<file path="src/rtl/kv_pkg.sv">
// Shared types and constants for the key/value store arbiter.
package kv_pkg;

   localparam int KV_W        = 16;
   localparam int TIMEOUT_DEF = 64;

   typedef enum logic [1:0] {
      ST_IDLE  = 2'd0,
      ST_WAIT  = 2'd1,
      ST_DRAIN = 2'd2
   } kv_state_e;

endpackage

</file>
<file path="src/rtl/kv_rr_arbiter.sv">
// Two-way round-robin picker: a lone requester wins; when both request,
// the port that did not win last time is chosen.
module kv_rr_arbiter (
   input  logic [1:0] req,
   input  logic       last_grant,
   output logic [1:0] gnt
);

   always_comb begin
      gnt = 2'b00;
      case (req)
         2'b01:   gnt = 2'b01;
         2'b10:   gnt = 2'b10;
         2'b11:   gnt = last_grant ? 2'b01 : 2'b10;
         default: gnt = 2'b00;
      endcase
   end

endmodule

</file>
<file path="src/rtl/kv_arbiter.sv">
// Arbitrates two requesters onto one key/value store port, with a WAIT
// timeout that aborts the store transaction and returns an error.
//
//   state    | meaning
//   ---------+-------------------------------------------------------
//   ST_IDLE  | no transaction; grant a requester when the store is free
//   ST_WAIT  | request presented on M_*, counting until ACK or timeout
//   ST_DRAIN | result returned; wait for the store to drop M_ACK_i
module kv_arbiter
   import kv_pkg::*;
#(
   parameter int unsigned TIMEOUT = TIMEOUT_DEF
) (
   input  logic            sys_clk,
   input  logic            sys_rst_n,

   input  logic            R0_STB_i,
   input  logic            R0_WE_i,
   input  logic [KV_W-1:0] R0_ADR_i,
   input  logic [KV_W-1:0] R0_DAT_i,
   input  logic            R0_ADR_IS_KEY_i,
   input  logic            R0_DAT_IS_KEY_i,
   output logic            R0_ACK_o,
   output logic [KV_W-1:0] R0_DAT_o,
   output logic            R0_DUP_o,
   output logic            R0_ERR_o,
   output logic            R0_STALL_o,

   input  logic            R1_STB_i,
   input  logic            R1_WE_i,
   input  logic [KV_W-1:0] R1_ADR_i,
   input  logic [KV_W-1:0] R1_DAT_i,
   input  logic            R1_ADR_IS_KEY_i,
   input  logic            R1_DAT_IS_KEY_i,
   output logic            R1_ACK_o,
   output logic [KV_W-1:0] R1_DAT_o,
   output logic            R1_DUP_o,
   output logic            R1_ERR_o,
   output logic            R1_STALL_o,

   output logic            M_STB_o,
   output logic            M_CYC_o,
   output logic            M_WE_o,
   output logic            M_ADR_IS_KEY_o,
   output logic            M_DAT_IS_KEY_o,
   output logic [KV_W-1:0] M_ADR_o,
   output logic [KV_W-1:0] M_DAT_o,
   output logic            M_ABORT_o,
   input  logic            M_ACK_i,
   input  logic            M_DUP_i,
   input  logic            M_STALL_i,
   input  logic [KV_W-1:0] M_DAT_i
);

   localparam logic [7:0] CNT_LAST = 8'(TIMEOUT - 1);

   logic [1:0]            rst_sync_q;
   logic                  ready;
   logic [1:0]            req;
   logic [1:0]            gnt;
   logic [1:0]            we_v, akey_v, dkey_v;
   logic [1:0][KV_W-1:0]  adr_v, dat_v;

   kv_state_e             state_q, state_d;
   logic                  last_grant_q;
   logic                  sel_q;
   logic [7:0]            cnt_q;
   logic                  do_grant, do_done, do_abort;

   logic [1:0]            ack_q, dup_q, err_q;
   logic [1:0][KV_W-1:0]  rdat_q;
   logic                  m_stb_q, m_cyc_q, m_we_q, m_akey_q, m_dkey_q, m_abort_q;
   logic [KV_W-1:0]       m_adr_q, m_dat_q;

   // Assertion is immediate; release reaches the grant logic two edges later.
   always_ff @(posedge sys_clk or negedge sys_rst_n) begin
      if (!sys_rst_n) rst_sync_q <= 2'b00;
      else            rst_sync_q <= {rst_sync_q[0], 1'b1};
   end
   assign ready = rst_sync_q[1];

   assign req    = {R1_STB_i, R0_STB_i};
   assign we_v   = {R1_WE_i, R0_WE_i};
   assign akey_v = {R1_ADR_IS_KEY_i, R0_ADR_IS_KEY_i};
   assign dkey_v = {R1_DAT_IS_KEY_i, R0_DAT_IS_KEY_i};
   assign adr_v  = {R1_ADR_i, R0_ADR_i};
   assign dat_v  = {R1_DAT_i, R0_DAT_i};

   kv_rr_arbiter u_rr (
      .req        (req),
      .last_grant (last_grant_q),
      .gnt        (gnt)
   );

   always_ff @(posedge sys_clk or negedge sys_rst_n) begin
      if (!sys_rst_n) state_q <= ST_IDLE;
      else            state_q <= state_d;
   end

   always_comb begin
      state_d  = state_q;
      do_grant = 1'b0;
      do_done  = 1'b0;
      do_abort = 1'b0;
      case (state_q)
         ST_IDLE: begin
            if (ready && (req != 2'b00) && !M_STALL_i) begin
               do_grant = 1'b1;
               state_d  = ST_WAIT;
            end
         end
         ST_WAIT: begin
            // a store ACK in the timeout cycle still counts as completion
            if (M_ACK_i) begin
               do_done = 1'b1;
               state_d = ST_DRAIN;
            end else if (cnt_q == CNT_LAST) begin
               do_abort = 1'b1;
               state_d  = ST_DRAIN;
            end
         end
         ST_DRAIN: begin
            if (!M_ACK_i) state_d = ST_IDLE;
         end
         default: state_d = ST_IDLE;
      endcase
   end

   always_ff @(posedge sys_clk or negedge sys_rst_n) begin
      if (!sys_rst_n) begin
         last_grant_q <= 1'b1;
         sel_q        <= 1'b0;
         cnt_q        <= 8'd0;
         ack_q        <= 2'b00;
         dup_q        <= 2'b00;
         err_q        <= 2'b00;
         rdat_q       <= '0;
         m_stb_q      <= 1'b0;
         m_cyc_q      <= 1'b0;
         m_we_q       <= 1'b0;
         m_akey_q     <= 1'b0;
         m_dkey_q     <= 1'b0;
         m_adr_q      <= '0;
         m_dat_q      <= '0;
         m_abort_q    <= 1'b0;
      end else begin
         ack_q     <= 2'b00;
         m_abort_q <= 1'b0;
         if (state_q == ST_WAIT && cnt_q != 8'hFF) cnt_q <= cnt_q + 8'd1;
         if (do_grant) begin
            sel_q        <= gnt[1];
            last_grant_q <= gnt[1];
            cnt_q        <= 8'd0;
            m_stb_q      <= 1'b1;
            m_cyc_q      <= 1'b1;
            m_we_q       <= we_v[gnt[1]];
            m_akey_q     <= akey_v[gnt[1]];
            m_dkey_q     <= dkey_v[gnt[1]];
            m_adr_q      <= adr_v[gnt[1]];
            m_dat_q      <= dat_v[gnt[1]];
         end
         if (do_done) begin
            rdat_q[sel_q] <= M_DAT_i;
            dup_q[sel_q]  <= M_DUP_i;
            err_q[sel_q]  <= 1'b0;
            ack_q[sel_q]  <= 1'b1;
            m_stb_q       <= 1'b0;
            m_cyc_q       <= 1'b0;
         end
         if (do_abort) begin
            rdat_q[sel_q] <= '0;
            dup_q[sel_q]  <= 1'b0;
            err_q[sel_q]  <= 1'b1;
            ack_q[sel_q]  <= 1'b1;
            m_abort_q     <= 1'b1;
            m_stb_q       <= 1'b0;
            m_cyc_q       <= 1'b0;
         end
      end
   end

   // Stall is forced low while reset is held so every output reads zero.
   assign R0_STALL_o = sys_rst_n & ~(do_grant & gnt[0]);
   assign R1_STALL_o = sys_rst_n & ~(do_grant & gnt[1]);

   assign R0_ACK_o = ack_q[0];
   assign R0_DAT_o = rdat_q[0];
   assign R0_DUP_o = dup_q[0];
   assign R0_ERR_o = err_q[0];
   assign R1_ACK_o = ack_q[1];
   assign R1_DAT_o = rdat_q[1];
   assign R1_DUP_o = dup_q[1];
   assign R1_ERR_o = err_q[1];

   assign M_STB_o        = m_stb_q;
   assign M_CYC_o        = m_cyc_q;
   assign M_WE_o         = m_we_q;
   assign M_ADR_IS_KEY_o = m_akey_q;
   assign M_DAT_IS_KEY_o = m_dkey_q;
   assign M_ADR_o        = m_adr_q;
   assign M_DAT_o        = m_dat_q;
   assign M_ABORT_o      = m_abort_q;

endmodule

</file>
<file path="config.mk">
export PLATFORM = asap7
export DESIGN_NAME = kv_arbiter
export DESIGN_NICKNAME = d
export VERILOG_FILES = /design/src/rtl/kv_pkg.sv /design/src/rtl/kv_rr_arbiter.sv /design/src/rtl/kv_arbiter.sv
export SDC_FILE = /design/constraint.sdc
export NUM_CORES = 1
export LEC_CHECK = 0
export BUFFER_PORTS_ARGS = -buffer_cell BUFx2_ASAP7_75t_R
export CELL_PAD_IN_SITES_DETAIL_PLACEMENT = 0
export CELL_PAD_IN_SITES_GLOBAL_PLACEMENT = 2
export CORE_ASPECT_RATIO = 0.8
export CORE_UTILIZATION = 30
export CORNER = TC
export DETAILED_ROUTE_END_ITERATION = 12
export GPL_TIMING_DRIVEN = 0
export HOLD_SLACK_MARGIN = 6.0
export PLACE_DENSITY_LB_ADDON = 0.15
export SLEW_MARGIN = 10
export SYNTH_ARGS = -nofsm -noshare
export SYNTH_HDL_FRONTEND = slang
export SYNTH_HIERARCHICAL = 1
export SYNTH_MINIMUM_KEEP_SIZE = 0
export SYNTH_SLANG_ARGS = --single-unit
</file>
<file path="constraint.sdc">
# times in ps, capacitances in fF
create_clock -name sys_clk -period 225 [get_ports sys_clk]
set_input_delay 11.25 -clock sys_clk [delete_from_list [all_inputs] [get_ports sys_clk]]
set_output_delay 11.25 -clock sys_clk [all_outputs]
set_load 0.5 [all_outputs]
</file>
==> results.json <==
{
  "synth_top_cell_area_share_pct": 50.8,
  "place_congestion": 0.557,
  "avgSynthCellArea_um2": 0.142,
  "required_ps": 214,
  "netlist_area_um2": 66.4,
  "ys_ff_latch": 89,
  "hold_class": "primary input to flop",
  "cp_max_fo": 2,
  "crit_buf_inv": 2,
  "syn_inst": 468,
  "cp_cell_sequence": "NOR2x1, AND4x2, BUFx6f, NAND2x2, AND2x2, BUFx3",
  "final_area_um2": 109,
  "setup_tns_ps": -2280,
  "dr.pass1.iters": 4,
  "cp_top_family": "simple AND/OR/NAND/NOR gates",
  "fin_crit_sh_pct": 116,
  "start_kind": "flop",
  "wl_m4_um": 169,
  "die_w_um": 18.6,
  "portBuffers": 170,
  "htree_levels": 3,
  "vdd_ir_drop_max_v": 0.00785,
  "setup_ws_ps": -36.3,
  "nets": 1068,
  "initial_core_util_pct": 30.9,
  "m2_length_um": 711,
  "drive_gt1_share_pct": 54.6,
  "groute.usage.overall_pct": 8.25,
  "cpPeakStageDelay_ps": 62,
  "maxSlewHeadroom_pct": 46.3,
  "finClkSkew_ps": 4.39,
  "dpl_cell_area_um2": 86.6,
  "crit_path_end_kind": "output pin",
  "yosys.cell_types.count": 27,
  "drt_iter0_drc": 78,
  "routed_wl_um": 1910,
  "maxSlewViolCount": 0,
  "cts_buffers": 9,
  "num_rows": 48,
  "fmax_mhz": 3830,
  "power_density_nw_per_um2": 16200,
  "status": "finished, violations left",
  "cts_buffer_depth": 2,
  "die_h_um": 15.3,
  "hold_violations": 0,
  "clk_latency_ps": 65,
  "worstPathArrival_ps": 250,
  "yosys.area.top_type": "DFFASRHQNx1",
  "dpl.hpwl_um": 1280,
  "grt_max_degree": 39,
  "n_antenna_cell": 0,
  "core_um2": 215,
  "routed-wl-m3_um": 904,
  "path_clk_slew_ps": 28,
  "violations": "negative setup slack",
  "final_core_util_pct": 50.8,
  "critPathKind": "flop to output pin",
  "synth_most_common_cell": "INVx1",
  "rsz0062_at_grt": "yes",
  "overflow": 0,
  "crit_slowest_cell": "DFFASRHQNx1",
  "cts_sinks": 89,
  "cts_tree": "built",
  "synthTopCellsByArea": "DFFASRHQNx1 (51%), INVx1 (7.8%), AOI21x1 (6.3%)",
  "vias": 6294,
  "synth-async-reset-ratio_pct": 100,
  "max-cap-violations": 0,
  "grt_pass1_vias": 6292,
  "leakagePower_nw": 89.1,
  "clockRootBuffer": "BUFx4",
  "drc": 0,
  "highest_layer": "M5",
  "synth_common_cells": "INVx1 (118), DFFASRHQNx1 (89), NAND2x1 (43)",
  "yosys_most_used_dff": "DFFASRHQNx1",
  "grt_pass1_wl_um": 2970,
  "ys_seq_area_share_pct": 50.8,
  "dieArea_um2": 285,
  "viasPerCell": 5.85,
  "yosysWarningCount": 33,
  "fin_crit_ps": 261,
  "worstMarginPinSlew_ps": 172,
  "synthToLayoutAreaGrowth_pct": 64.4,
  "ios": 171,
  "drt-wirelength-per-cell_um": 1.77,
  "drtAntennaViolNets": 0,
  "setup_viol_count_final": 84
}
[worst register-to-register path, stage delays in order (launching register included)]
cell	delay [ps]
DFFASRHQNx1	65
OR4x1	45
OR3x1	35
AO21x2	31
BUFx6f	26
BUFx6f	21
AO221x2	34
[registers in the layout, summed over array words and instances, names as in the netlist, 2 cells and up]
signal	flops
M_DAT_o	16
state_q	2
ack_q	2
dup_q	2
R1_DAT_o	16
M_ADR_o	16
err_q	2
cnt_q	8
rst_sync_q	2
R0_DAT_o	16
[through the flow]
stage	setup WS [ps]	hold WS (ps)	power [mW]	std cells
2_1_floorplan	-37.7	-15.4	1.13	557
3_3_place_gp	-68.3	40.9	1.38	823
3_5_place_dp	-62.2	25.6	1.38	825
4_1_cts	-39.1	-20.1	1.76	1042
5_1_grt	-47.4	7.36	1.85	1075
6_report	-36.3	9.16	1.77	1075
[placed cells by master (no fill, tap or decap), types with 3 or more instances in the layout]
cell type    Yosys  layout
AND3x1           8       7
AND4x2           0       3
AO21x2          17      17
AO221x1          9       9
AO221x2          8       8
AO22x1          17      17
AOI21x1         36      36
BUFx12f          2      14
BUFx2           25     378
BUFx3            1      29
BUFx4            0       9
BUFx4f           0       3
BUFx6f           1      11
DFFASRHQNx1     89      89
INVx1          118     115
INVx2            1       4
NAND2x1         43      39
NAND2x2          0       4
NOR2x1          22      20
OA211x2         36      36
OA21x2           4       4
OAI21x1          6       6
OR3x1            9       8
OR4x1            4       4
TIEHIx1          1      90
[final timing paths]
path                       slack (ps)           from  depth (start not counted)             to
setup / recovery                  -36  rst_sync_q[1]                          6     R1_STALL_o
setup reg to reg                  -36       cnt_q[0]                          6    R0_DAT_o[4]
hold / removal                      9        M_ACK_i                          5      M_ABORT_o
hold reg to reg                    46  rst_sync_q[0]                          1  rst_sync_q[1]
max in group asynchronous          90      sys_rst_n                          5   last_grant_q
min in group asynchronous          17      sys_rst_n                          4     M_ADR_o[4]
[cell families (layout without fill, tap and decap cells)]
family | after synthesis | after routing | share of synthesized area [%]
buffers and inverters | 148 | 570 | 11.7
flip-flops | 89 | 89 | 50.8
AND/OR/NAND/NOR | 93 | 93 | 12.5
other | 1 | 90 | 0.0658
AO/OA/AOI/OAI | 137 | 137 | 24.9
[layout make-up]
class	instances	area, µm²
clock buffer	11	1.20
tap	96	2.80
multi-input combinational	230	25.5
sequential	89	33.7
timing repair buffer	407	32.3
buffer	29	4.10
fill	1219	106
inverter	119	5.26
tie	90	3.94
clock inverter	4	0.335
[timing repair]
action / 4_1_cts / 5_1_grt
resized for setup: 59 / 15
hold buffers: 175 / 24
gates cloned: 7 / 2
pin swaps: 26 / 14
hold endpoints to repair: 134 / 12
endpoints found under the setup margin: 88 / 86
setup buffers: 20 / 7
[power by group]
group	leakage (nW)	internal [mW]	switching, mW
clock	1.83	0.104	0.161
combinational	70.7	0.430	0.328
sequential	16.6	0.642	0.102
total	89.1	1.18	0.590
[metal layers]
metal,vias up,GRT usage [%]
M6,0,0
M2,3376,17.2
M7,-,0
M4,120,3.56
M3,360,16.3
M5,0,3.42
M1,2438,-
Power figures use the tool's default switching activity.
